<file path="src/rtl/universal_shift_rotate_pkg.sv">
// Shared op-codes and FSM state encodings for the universal shift/rotate register.
// Imported by the top level, the single-step shifter and the testbench.
package universal_shift_rotate_pkg;

   localparam logic [2:0] OP_HOLD = 3'd0;
   localparam logic [2:0] OP_SHL  = 3'd1;
   localparam logic [2:0] OP_SHR  = 3'd2;
   localparam logic [2:0] OP_ROL  = 3'd3;
   localparam logic [2:0] OP_ROR  = 3'd4;
   localparam logic [2:0] OP_ASR  = 3'd5;
   localparam logic [2:0] OP_LOAD = 3'd6;

   typedef enum logic [1:0] {
      S_IDLE = 2'd0,
      S_RUN  = 2'd1,
      S_DONE = 2'd2
   } state_t;

   // True for the five ops that take Amt steps through RUN.
   function automatic logic is_step_op(input logic [2:0] op);
      return (op == OP_SHL) || (op == OP_SHR) || (op == OP_ROL) ||
             (op == OP_ROR) || (op == OP_ASR);
   endfunction

endpackage

</file>
<file path="src/rtl/universal_shift_rotate_shift_step.sv">
// Combinational single-position shift/rotate of a WIDTH-bit word.
// out_bit is the bit that leaves the word on this step.
module universal_shift_rotate_shift_step
   import universal_shift_rotate_pkg::*;
#(
   parameter int WIDTH = 8
) (
   input  logic [WIDTH-1:0] i_q,
   input  logic [2:0]       i_op,
   input  logic             i_ser_in_l,
   input  logic             i_ser_in_r,
   output logic [WIDTH-1:0] o_next_q,
   output logic             o_out_bit
);

   always_comb begin
      o_next_q  = i_q;
      o_out_bit = 1'b0;
      case (i_op)
         OP_SHL: begin
            o_next_q  = {i_q[WIDTH-2:0], i_ser_in_r};
            o_out_bit = i_q[WIDTH-1];
         end
         OP_SHR: begin
            o_next_q  = {i_ser_in_l, i_q[WIDTH-1:1]};
            o_out_bit = i_q[0];
         end
         OP_ROL: begin
            o_next_q  = {i_q[WIDTH-2:0], i_q[WIDTH-1]};
            o_out_bit = i_q[WIDTH-1];
         end
         OP_ROR: begin
            o_next_q  = {i_q[0], i_q[WIDTH-1:1]};
            o_out_bit = i_q[0];
         end
         OP_ASR: begin
            o_next_q  = {i_q[WIDTH-1], i_q[WIDTH-1:1]};
            o_out_bit = i_q[0];
         end
         default: begin
            o_next_q  = i_q;
            o_out_bit = 1'b0;
         end
      endcase
   end

endmodule

</file>
<file path="src/rtl/universal_shift_rotate.sv">
// Sequential shifter: parallel load plus multi-position shift/rotate, one step per clock,
// sequenced by a start/busy/done FSM.
//
// state  | meaning
// S_IDLE | waiting for Start; q held
// S_RUN  | one shift/rotate step per edge until counter reaches zero
// S_DONE | done pulse for one cycle, then back to S_IDLE
module universal_shift_rotate
   import universal_shift_rotate_pkg::*;
#(
   parameter int WIDTH = 8,
   parameter int AMT_W = $clog2(WIDTH) + 1
) (
   input  logic             CLK,
   input  logic             CLR,
   input  logic             SET,
   input  logic             Start,
   input  logic [2:0]       Op,
   input  logic [AMT_W-1:0] Amt,
   input  logic [WIDTH-1:0] D,
   input  logic             Ser_In_L,
   input  logic             Ser_In_R,
   output logic [WIDTH-1:0] q,
   output logic             Ser_Out,
   output logic             busy,
   output logic             done
);

   state_t           r_state, w_state_nxt;
   logic [WIDTH-1:0] r_q, w_q_nxt;
   logic [AMT_W-1:0] r_cnt, w_cnt_nxt;
   logic [2:0]       r_op, w_op_nxt;
   logic             r_ser_out, w_ser_out_nxt;
   logic [WIDTH-1:0] w_step_q;
   logic             w_step_bit;

   universal_shift_rotate_shift_step #(.WIDTH(WIDTH)) u_step (
      .i_q        (r_q),
      .i_op       (r_op),
      .i_ser_in_l (Ser_In_L),
      .i_ser_in_r (Ser_In_R),
      .o_next_q   (w_step_q),
      .o_out_bit  (w_step_bit)
   );

   always_comb begin
      w_state_nxt   = r_state;
      w_q_nxt       = r_q;
      w_cnt_nxt     = r_cnt;
      w_op_nxt      = r_op;
      w_ser_out_nxt = r_ser_out;
      case (r_state)
         S_IDLE: begin
            if (Start) begin
               if (Op == OP_LOAD) begin
                  w_q_nxt     = D;
                  w_state_nxt = S_DONE;
               end else if (is_step_op(Op) && (Amt != '0)) begin
                  w_op_nxt    = Op;
                  w_cnt_nxt   = Amt;
                  w_state_nxt = S_RUN;
               end else begin
                  w_state_nxt = S_DONE;
               end
            end
         end
         S_RUN: begin
            w_q_nxt       = w_step_q;
            w_ser_out_nxt = w_step_bit;
            w_cnt_nxt     = r_cnt - AMT_W'(1);
            if (r_cnt == AMT_W'(1)) w_state_nxt = S_DONE;
         end
         S_DONE:  w_state_nxt = S_IDLE;
         default: w_state_nxt = S_IDLE;
      endcase
   end

   // SET only presets q and aborts the FSM; the serial output keeps its last value.
   always_ff @(posedge CLK or posedge CLR) begin
      if (CLR) begin
         r_state   <= S_IDLE;
         r_q       <= '0;
         r_cnt     <= '0;
         r_op      <= OP_HOLD;
         r_ser_out <= 1'b0;
      end else if (SET) begin
         r_state   <= S_IDLE;
         r_q       <= '1;
         r_cnt     <= '0;
      end else begin
         r_state   <= w_state_nxt;
         r_q       <= w_q_nxt;
         r_cnt     <= w_cnt_nxt;
         r_op      <= w_op_nxt;
         r_ser_out <= w_ser_out_nxt;
      end
   end

   assign q       = r_q;
   assign Ser_Out = r_ser_out;
   assign busy    = (r_state != S_IDLE);
   assign done    = (r_state == S_DONE);

endmodule
</file>
<file path="config.mk">
export PLATFORM = asap7
export DESIGN_NAME = universal_shift_rotate
export DESIGN_NICKNAME = d
export VERILOG_FILES = /design/src/rtl/universal_shift_rotate_pkg.sv /design/src/rtl/universal_shift_rotate_shift_step.sv /design/src/rtl/universal_shift_rotate.sv
export SDC_FILE = /design/constraint.sdc
export NUM_CORES = 1
export LEC_CHECK = 0
export ABC_AREA = 1
export BUFFER_PORTS_ARGS = -buffer_cell BUFx2_ASAP7_75t_R
export CAP_MARGIN = 20
export CORE_AREA = 1.5 1.5 8.3 8.5
export CORNER = BC
export DETAILED_ROUTE_END_ITERATION = 10
export DIE_AREA = 0 0 9.8 10
export PLACE_DENSITY = 0.79
export SKIP_LAST_GASP = 1
export SLEW_MARGIN = 20
export SYNTH_ARGS = -nofsm -noshare
export SYNTH_HDL_FRONTEND = slang
export SYNTH_SLANG_ARGS = --single-unit
export TNS_END_PERCENT = 100
</file>
<file path="constraint.sdc">
# times in ps, capacitances in fF
create_clock -name CLK -period 510 [get_ports CLK]
set_input_delay 102 -clock CLK [delete_from_list [all_inputs] [get_ports CLK]]
set_output_delay 102 -clock CLK [all_outputs]
set_load 1 [all_outputs]
</file>
==> results_dict.tcl, run 1 <==
set metrics [dict create \
    fin_setup_tns_ps 0 \
    drive_above_1_share_pct 28.7 \
    die_h_um 10 \
    tightest_slew_ps 117 \
    grt_max_degree 19 \
    dp_slack_ps 259 \
    drc 0 \
    port_buffers 31 \
    ios 32 \
    crit_fanout 7 \
    post-route-period-util_pct 49.6 \
    crit_type "reg2out" \
    gp_congestion 0.526 \
    p_int_uw 138 \
    drt-total-wl_um 450 \
    fin_area_um2 28.1 \
    avgViaCountPerCell 6.00 \
    antenna_left 0 \
    combPwrFrac_pct 58.0 \
    num_antenna_cells 0 \
    setup_slack_ps 257 \
    maxSlewViolCount 0 \
    skew_ps 2.41 \
    hpwl_um 368 \
    vias 1741 \
    wire_per_inst_um 1.55 \
    tritoncts "done" \
    dieArea_um2 98.0 \
    setup_viol 0 \
    path_clk_slew_ps 22 \
    drv_cap 0 \
    yosysSeqAreaShare_pct 28.5 \
    cts_hold_buf 0 \
    cts_setup_buffers 0 \
    postPlaceCellArea_um2 27.9 \
    required_ps 408 \
    fmax_ghz 3.95 \
    cts_root_buf "BUFx2" \
    post_cts_resize_count 0 \
    globalRouteTotalUtil_pct 5.79 \
    hold_viol_final 0 \
    core-area_um2 45.6 \
    syn_to_final_growth_pct 17.2 \
    drt-initial-drc-count 6 \
    htree_levels 1 \
    crit_path_max_incr_delay_ps 77 \
    synth_cell_types 27 \
    grt.overflow.total 0 \
    syn-cell-area_um2 24.0 \
    rsz0062_at_grt "false" \
    clkPwrFrac_pct 9.0 \
    numCtsBuffers 3 \
    insertion_delay_ps 33 \
    p_leak_uw 0.0144 \
    nNetsFinal 263 \
    cts.path.max_buffers 2 \
    fp-row-count 25 \
    synth.avg_cell_area_um2 0.124 \
    ys_ff_latch 18 \
    grt_pass1_vias 1672 \
    ir_drop_v 0.00173 \
    p_per_area_nw_per_um2 9540 \
    arrival_ps 151 \
    status "complete, no violations" \
    swShare_pct 48.6 \
    min_period_ps 253 \
    synthCells 193 \
    synth_warnings 1 \
    cts.sinks 18 \
    crit_slowest_cell "DFFASRHQNx1" \
    power.switching_uw 130 \
    p_seq_share_pct 32.9 \
    dr.pass1.iters 2 \
    rr_worst_depth 5 \
    crit_path_cell_trace "NAND2x2, BUFx2" \
    maxSlewHeadroom_pct 63.6 \
    total_power_uw 268 \
    finalNonFillerCells 290 \
    end_kind "output pin" \
    grt_pass1_wl_um 743 \
    dpl.cell_count 287 \
    whs_path_depth 2 \
    min_path_type "reg2reg" \
    die_w_um 9.80 \
    initial_core_util_pct 52.6 \
    start_kind "flop" \
]
## layout make-up
cell class	count	area (um2)
tie	18	0.787
tap	50	1.46
multi-input combinational	139	15.1
inverter	31	1.49
fill	267	17.5
timing repair buffer	31	2.26
clock buffer	3	0.219
sequential	18	6.82
## cells by family (layout without fill, tap and decap cells)
logic type             count (synthesis)  in the layout  share of synthesized area, %
AO/OA/AOI/OAI                         60             60                          28.6
AND/OR/NAND/NOR                       78             78                          33.5
buffers and inverters                 35             65                          8.52
XOR/XNOR                               1              1                         0.669
other                                  1             18                         0.182
flip-flops                            18             18                          28.5
## power groups by stage
| stage | logic (uW) | clock network (uW) | registers [uW] |
|---|---|---|---|
| floorplan | 135 | 0 | 86.5 |
| global placement | 155 | 0 | 89.7 |
| detailed placement | 156 | 0 | 90.0 |
| CTS | 156 | 24.7 | 88.3 |
| global route | 163 | 25.8 | 89.7 |
| finish | 156 | 24.2 | 88.3 |
## worst paths after layout
check | startpoint | to | slack [ps]
min in group asynchronous | CLR | r_cnt[2] | 92
worst max register to register | r_state[1] | q[4] | 299
worst min-delay path | Ser_Out | Ser_Out | 51
worst max-delay path | r_state[1] | busy | 257
max in group asynchronous | CLR | r_op[1] | 397
worst min register to register | Ser_Out | Ser_Out | 51
## cells in the final DEF (no fill, tap or decap)
| master | n |
|---|---|
| AND3x1 | 3 |
| OR2x2 | 8 |
| NAND2x2 | 6 |
| TIEHIx1 | 18 |
| XOR2x2 | 1 |
| OA21x2 | 1 |
| OAI22x1 | 1 |
| NOR2x2 | 2 |
| OA22x2 | 1 |
| NOR3x1 | 1 |
| AOI21x1 | 10 |
| NAND3x1 | 6 |
| AO21x1 | 6 |
| INVx1 | 26 |
| DFFASRHQNx1 | 18 |
| NAND3x2 | 1 |
| INVx3 | 1 |
| OR4x1 | 2 |
| NAND2x1 | 21 |
| INVx2 | 3 |
| INVx5 | 1 |
| NOR2x1 | 18 |
| BUFx2 | 34 |
| AND2x2 | 10 |
| OAI21x1 | 41 |
## registers in the layout, summed over array words and instances, names as in the netlist
name,cells
q,8
r_cnt,4
r_op,3
r_state,2
Ser_Out,1
## worst max-delay path, delay by kind of cell, from the launching register on
kind	cells	cell delay, ps
flip-flops	1	77
buffers and inverters	1	18
AND/OR/NAND/NOR	1	22
## cells in the mapped netlist
master       number  area [um2]
AND2x2           10       0.875
AND3x1            3       0.262
AO21x1            6       0.525
AOI21x1          10        1.17
BUFx12f           1       0.262
BUFx3             2       0.175
BUFx4f            1       0.117
DFFASRHQNx1      18        6.82
INVx1            26        1.14
INVx2             3       0.175
INVx3             1      0.0729
INVx5             1       0.102
NAND2x1          21        1.84
NAND2x2           6       0.875
NAND3x1           6       0.962
NAND3x2           1       0.292
NOR2x1           18        1.57
NOR2x2            2       0.292
NOR3x1            1       0.160
OA21x2            1       0.102
OA22x2            1       0.146
OAI21x1          41        4.78
OAI22x1           1       0.146
OR2x2             8       0.700
OR4x1             2       0.204
TIEHIx1           1      0.0437
XOR2x2            1       0.160
## stage by stage
stage          hold slack [ps]  util [%]
5_1_grt                   53.1      61.7
2_1_floorplan             49.9         -
4_1_cts                   50.9      61.7
6_report                  51.0      61.7
3_3_place_gp              50.3      61.2
3_5_place_dp              50.5      61.2
## per-layer routing
layer	vias up	GRT usage (%)	wire length [um]
M5	0	2.37	22
M1	695	-	-
M6	0	0	0
M3	92	11.1	213
M4	22	1.67	42
M2	932	12.9	172
M7	-	0	0
Power figures use the tool's default switching activity.
==> inputs of run 2 (changes only) <==
--- a/config.mk
+++ b/config.mk
@@ -5,14 +5,14 @@
 export SDC_FILE = /design/constraint.sdc
 export NUM_CORES = 1
 export LEC_CHECK = 0
-export ABC_AREA = 1
+export ABC_AREA = 0
 export BUFFER_PORTS_ARGS = -buffer_cell BUFx2_ASAP7_75t_R
 export CAP_MARGIN = 20
-export CORE_AREA = 1.5 1.5 8.3 8.5
+export CORE_AREA = 1.5 1.5 7.9 8.1
 export CORNER = BC
 export DETAILED_ROUTE_END_ITERATION = 10
-export DIE_AREA = 0 0 9.8 10
-export PLACE_DENSITY = 0.79
+export DIE_AREA = 0 0 9.4 9.6
+export PLACE_DENSITY = 0.78
 export SKIP_LAST_GASP = 1
 export SLEW_MARGIN = 20
 export SYNTH_ARGS = -nofsm -noshare
==> constraint.sdc (replaced) <==
# times in ps, capacitances in fF
create_clock -name CLK -period 227 [get_ports CLK]
set_input_delay 45.4 -clock CLK [delete_from_list [all_inputs] [get_ports CLK]]
set_output_delay 45.4 -clock CLK [all_outputs]
set_load 1 [all_outputs]
==> results_dict.tcl, run 2 <==
set metrics [dict create \
    numCtsBuffers 3 \
    drv_cap 0 \
    rr_worst_depth 6 \
    initial_core_util_pct 47.3 \
    yosys.area.top_type_share_pct 34.9 \
    required_ps 247 \
    synth_ff_type "DFFASRHQNx1" \
    path_clk_slew_ps 23 \
    rsz0062_at_grt "false" \
    hpwl_um 320 \
    postPlaceCellArea_um2 23.3 \
    drc 0 \
    largest_register_ffs 8 \
    maxSlewViolCount 0 \
    min_period_ps 201 \
    arrival_ps 220 \
    dieArea_um2 90.2 \
    synth_cell_types 31 \
    globalRouteTotalUtil_pct 5.50 \
    grt_max_degree 19 \
    tightest_slew_ps 115 \
    final_cell_mix "34 x BUFx2, 18 x DFFASRHQNx1, 18 x TIEHIx1" \
    cts_hold_buf 0 \
    post-route-period-util_pct 88.4 \
    yosysTopAreaCell "DFFASRHQNx1" \
    ios 32 \
    grt_pass1_wl_um 643 \
    layout_commonest_cell "BUFx2" \
    ir_drop_v 0.00343 \
    die_w_um 9.40 \
    nFillCells 230 \
    drt-initial-drc-count 42 \
    crit_fanout 14 \
    p_per_area_nw_per_um2 21300 \
    setup_viol 0 \
    htree_levels 1 \
    hold_viol_final 0 \
    gp_congestion 0.506 \
    r2r_slack_ps 26 \
    worstReg2RegStart "r_state[1]" \
    crit_type "reg2reg" \
    synthCells 144 \
    synth_warnings 1 \
    tritoncts "done" \
    syn-cell-area_um2 19.5 \
    nNetsFinal 213 \
    port_buffers 31 \
    fmax_ghz 4.99 \
    vias 1538 \
    cts.path.max_buffers 2 \
    wire_per_inst_um 1.68 \
    cts.sinks 18 \
    insertion_delay_ps 33 \
    core-area_um2 41.3 \
    post_cts_resize_count 0 \
    drive_above_1_share_pct 33.7 \
    whs_path_depth 3 \
    fin_setup_tns_ps 0 \
    maxSlewHeadroom_pct 64.1 \
    grt.overflow.total 0 \
    status "complete, no violations" \
    ys_ff_latch 18 \
    hp-start "D[4]" \
    avgViaCountPerCell 6.46 \
    grt_pass1_vias 1426 \
    min_path_type "in2reg" \
    p_leak_uw 0.0115 \
    async_reset_ff_share_pct 100 \
    cts_root_buf "BUFx2" \
    die_h_um 9.60 \
    yosys-top-cells-area "DFFASRHQNx1 35%, AO21x1 6.7%, OAI22x1 6.0%" \
    ys_top_cells_by_count "18 x DFFASRHQNx1, 17 x INVx1, 15 x AO21x1" \
    antenna_left 0 \
    hold_end "q[4]" \
    rr_endpoint "q[0]" \
    num_antenna_cells 0 \
    fin_area_um2 23.5 \
    synth.avg_cell_area_um2 0.136 \
    end_kind "flop" \
    start_kind "flop" \
    drt-total-wl_um 400 \
    dr.pass1.iters 2 \
    syn_to_final_growth_pct 20.5 \
    cts_setup_buffers 0 \
    skew_ps 2.12 \
    yosysMostFrequentCell "DFFASRHQNx1" \
    fp-row-count 24 \
    yosysSeqAreaShare_pct 34.9 \
]
[run 2: changes by cell type after synthesis, sizes merged, moves of 7 or more]
cell	delta
OAI21	-32
NOR2	-17
NAND2	-15
INV	-12
AO21	+9
AOI21	-8
OA211	+8
AND2	-7
OAI22	+7
[run 2: worst max-delay path by stage]
stage | startpoint | to | slack, ps | cells after the start
floorplan | r_state[0] | q[0] | 33 | 5
global placement | r_state[1] | q[2] | 37 | 6
detailed placement | r_state[1] | q[1] | 33 | 6
CTS | r_state[1] | q[0] | 30 | 6
global route | r_state[1] | q[1] | 21 | 6
finish | r_state[1] | q[0] | 26 | 6
[run 2: worst max-delay path: stages, from the launching register on]
cell and delay (ps):
DFFASRHQNx1 69, BUFx3 27, NOR2x1 13, AOI221x1 12
BUFx3 30, OAI21x1 15, OAI22x1 13
[run 2: cell type report]
cell class / count / area [um2] / share of cell area [%]
clock buffer: 3 / 0.219 / 0.929
inverter: 19 / 0.948 / 4.02
multi-input combinational: 98 / 10.8 / 46.1
sequential: 18 / 6.82 / 29.0
tap: 48 / 1.40 / 5.94
tie: 18 / 0.787 / 3.34
timing repair buffer: 34 / 2.52 / 10.7
[run 2: metal layers]
layer  global-route usage [%]  vias to the layer above  wire length [um]
M7                          0                        -                 0
M6                          0                        0                 0
M5                       1.92                        0                17
M4                       1.72                       22                35
M3                       10.9                       97               194
M2                       12.1                      827               152
M1                          -                      592                 -
[run 2: per-stage QoR]
step                      setup WS (ps)  utilization [%]  total power, uW  cells  hold WS, ps
after global routing               20.7             57.0              518    238         23.8
after detailed placement           33.1             56.5              449    235         40.7
final                              26.4             57.0              501    238         24.6
after floorplan                    33.3                -              407    161         38.0
after global placement             36.9             56.5              444    235         39.6
after CTS                          29.8             57.0              501    238         24.4
[run 2: cell families (layout without fill, tap and decap cells)]
| family | Yosys count | after routing | synth area share [%] |
|---|---|---|---|
| AOI/OAI and AO/OA | 55 | 55 | 33.4 |
| and+or+nand+nor | 41 | 41 | 20.4 |
| buffers and inverters | 27 | 56 | 9.33 |
| DFF | 18 | 18 | 34.9 |
| xor gates and xnor gates | 2 | 2 | 1.64 |
| other | 1 | 18 | 0.224 |
[run 2: power breakdown]
group          switching [uW]  leakage (uW)  total [uW]  internal, uW
sequential               52.5       0.00212         204           152
combinational             117       0.00927         241           124
clock                    36.8      0.000130        54.9          18.1
==> inputs of run 3 (changes only) <==
--- a/config.mk
+++ b/config.mk
@@ -8,11 +8,12 @@
 export ABC_AREA = 0
 export BUFFER_PORTS_ARGS = -buffer_cell BUFx2_ASAP7_75t_R
 export CAP_MARGIN = 20
-export CORE_AREA = 1.5 1.5 7.9 8.1
+export CORE_AREA = 1.5 1.5 7.8 8
 export CORNER = BC
+export CTS_BUF_LIST = BUFx4_ASAP7_75t_R BUFx8_ASAP7_75t_R
 export DETAILED_ROUTE_END_ITERATION = 10
-export DIE_AREA = 0 0 9.4 9.6
-export PLACE_DENSITY = 0.78
+export DIE_AREA = 0 0 9.3 9.5
+export PLACE_DENSITY = 0.8
 export SKIP_LAST_GASP = 1
 export SLEW_MARGIN = 20
 export SYNTH_ARGS = -nofsm -noshare
==> results_dict.tcl, run 3 (same netlist as run 2, synthesis figures left out) <==
set metrics [dict create \
    die_h_um 9.50 \
    final_cell_mix "31 x BUFx2, 18 x DFFASRHQNx1, 18 x TIEHIx1" \
    insertion_delay_ps 38 \
    routed-wl-m3_um 201 \
    hp-start "D[5]" \
    multiInputGateArea_um2 10.8 \
    drt-total-wl_um 402 \
    rr_endpoint "q[4]" \
    post_cts_resize_count 0 \
    initial_core_util_pct 50.2 \
    cp-startpoint "r_state[1]" \
    end_kind "output pin" \
    fin_setup_tns_ps 0 \
    grt_pass1_wl_um 665 \
    antenna_left 0 \
    tritoncts "done" \
    core-area_um2 38.9 \
    p_per_area_nw_per_um2 21800 \
    rsz0062_at_grt "false" \
    arrival_ps 157 \
    htree_levels 1 \
    crit_buf_inv 2 \
    die_w_um 9.30 \
    drc 0 \
    setup_viol 0 \
    required_ps 182 \
    layout_commonest_cell "BUFx2" \
    wl_m4_um 34 \
    ir_drop_v 0.00556 \
    cts_setup_buffers 0 \
    avgViaCountPerCell 6.59 \
    num_antenna_cells 0 \
    seqCellArea_um2 6.82 \
    wl_m2_um 140 \
    hpwl_um 328 \
    drv_cap 0 \
    crit_fanout 10 \
    hold_viol_final 0 \
    cts_root_buf "BUFx4" \
    whs_path_depth 3 \
    min_path_type "in2reg" \
    dr.pass1.iters 4 \
    cts_hold_buf 0 \
    fp-row-count 23 \
    syn_to_final_growth_pct 20.2 \
    cts.path.max_buffers 2 \
    p_leak_uw 0.0115 \
    numCtsBuffers 3 \
    maxSlewHeadroom_pct 65.9 \
    worstReg2RegStart "r_state[1]" \
    crit_path_max_incr_delay_ps 70 \
    status "complete, no violations" \
    dieArea_um2 88.4 \
    start_kind "flop" \
    drt-initial-drc-count 23 \
    tightest_slew_ps 109 \
    skew_ps 2.13 \
    gp_congestion 0.493 \
    path_clk_slew_ps 15 \
    nFillCells 220 \
    crit_path_cell_trace "INVx1, AND2x2, BUFx2" \
    globalRouteTotalUtil_pct 5.69 \
    fmax_ghz 4.94 \
    maxSlewViolCount 0 \
    crit_slowest_cell "DFFASRHQNx1" \
    finalNonFillerCells 235 \
    holdWs_ps 22.3 \
    grt_pass1_vias 1434 \
    vias 1548 \
    grt_max_degree 19 \
    drive_above_1_share_pct 33.3 \
    min_period_ps 202 \
    critPathTopFamily "flip-flops" \
    post-route-period-util_pct 89.1 \
    wire_per_inst_um 1.71 \
    largest_register_ffs 8 \
    rr_worst_depth 5 \
    dpl.cell_count 232 \
    hold_end "q[5]" \
    r2r_slack_ps 26 \
    grt.overflow.total 0 \
    crit_type "reg2out" \
    cts.sinks 18 \
    nNetsFinal 212 \
    port_buffers 31 \
    ios 32 \
]
-- run 3: changes by cell type in the layout (fill, tap and decap cells not counted) --
cell	delta
BUFx2	-3
BUFx3	-1
BUFx4	+3
-- run 3: tightest hold or removal path: cells and delay by family --
kind / cells / cell delay (ps)
compound gates: 2 / 15
buf+inv: 1 / 11
-- run 3: per-stage QoR --
step	instance area (um2)	power (uW)	setup WS (ps)	utilization [%]
floorplan	20.3	407	33.3	-
global placement	23.2	441	35.0	59.6
detailed placement	23.2	447	31.3	59.6
CTS	23.5	513	24.4	60.4
global route	23.5	530	20.2	60.4
finish	23.5	511	24.7	60.4
-- run 3: per-layer routing --
| layer | vias to the layer above | track usage, % | share of wire, % |
|---|---|---|---|
| M1 | 590 | - | - |
| M2 | 831 | 12.0 | 35 |
| M3 | 101 | 11.5 | 50 |
| M4 | 26 | 1.55 | 8.5 |
| M5 | 0 | 2.61 | 6.2 |
| M6 | 0 | 0 | 0 |
| M7 | - | 0 | 0 |
-- run 3: final cells by class --
class	count	share of cell area (%)
Tap cell	46	5.71
Inverter	19	4.03
Sequential cell	18	29.1
Tie cell	18	3.35
Clock buffer	3	1.30
Multi-Input combinational cell	98	46.2
Timing Repair Buffer	33	10.4
-- run 3: how the worst max path moves through the flow --
stage,end,slack [ps],depth (start not counted)
floorplan,q[0],33,5
global placement,r_cnt[0],35,5
detailed placement,q[4],31,5
CTS,done,24,3
global route,done,20,3
finish,done,25,3
-- run 3: power breakdown --
part,total (uW),switching (uW),internal [uW]
registers,208,55.7,152
clock network,66.9,35.1,31.9
logic,236,115,122
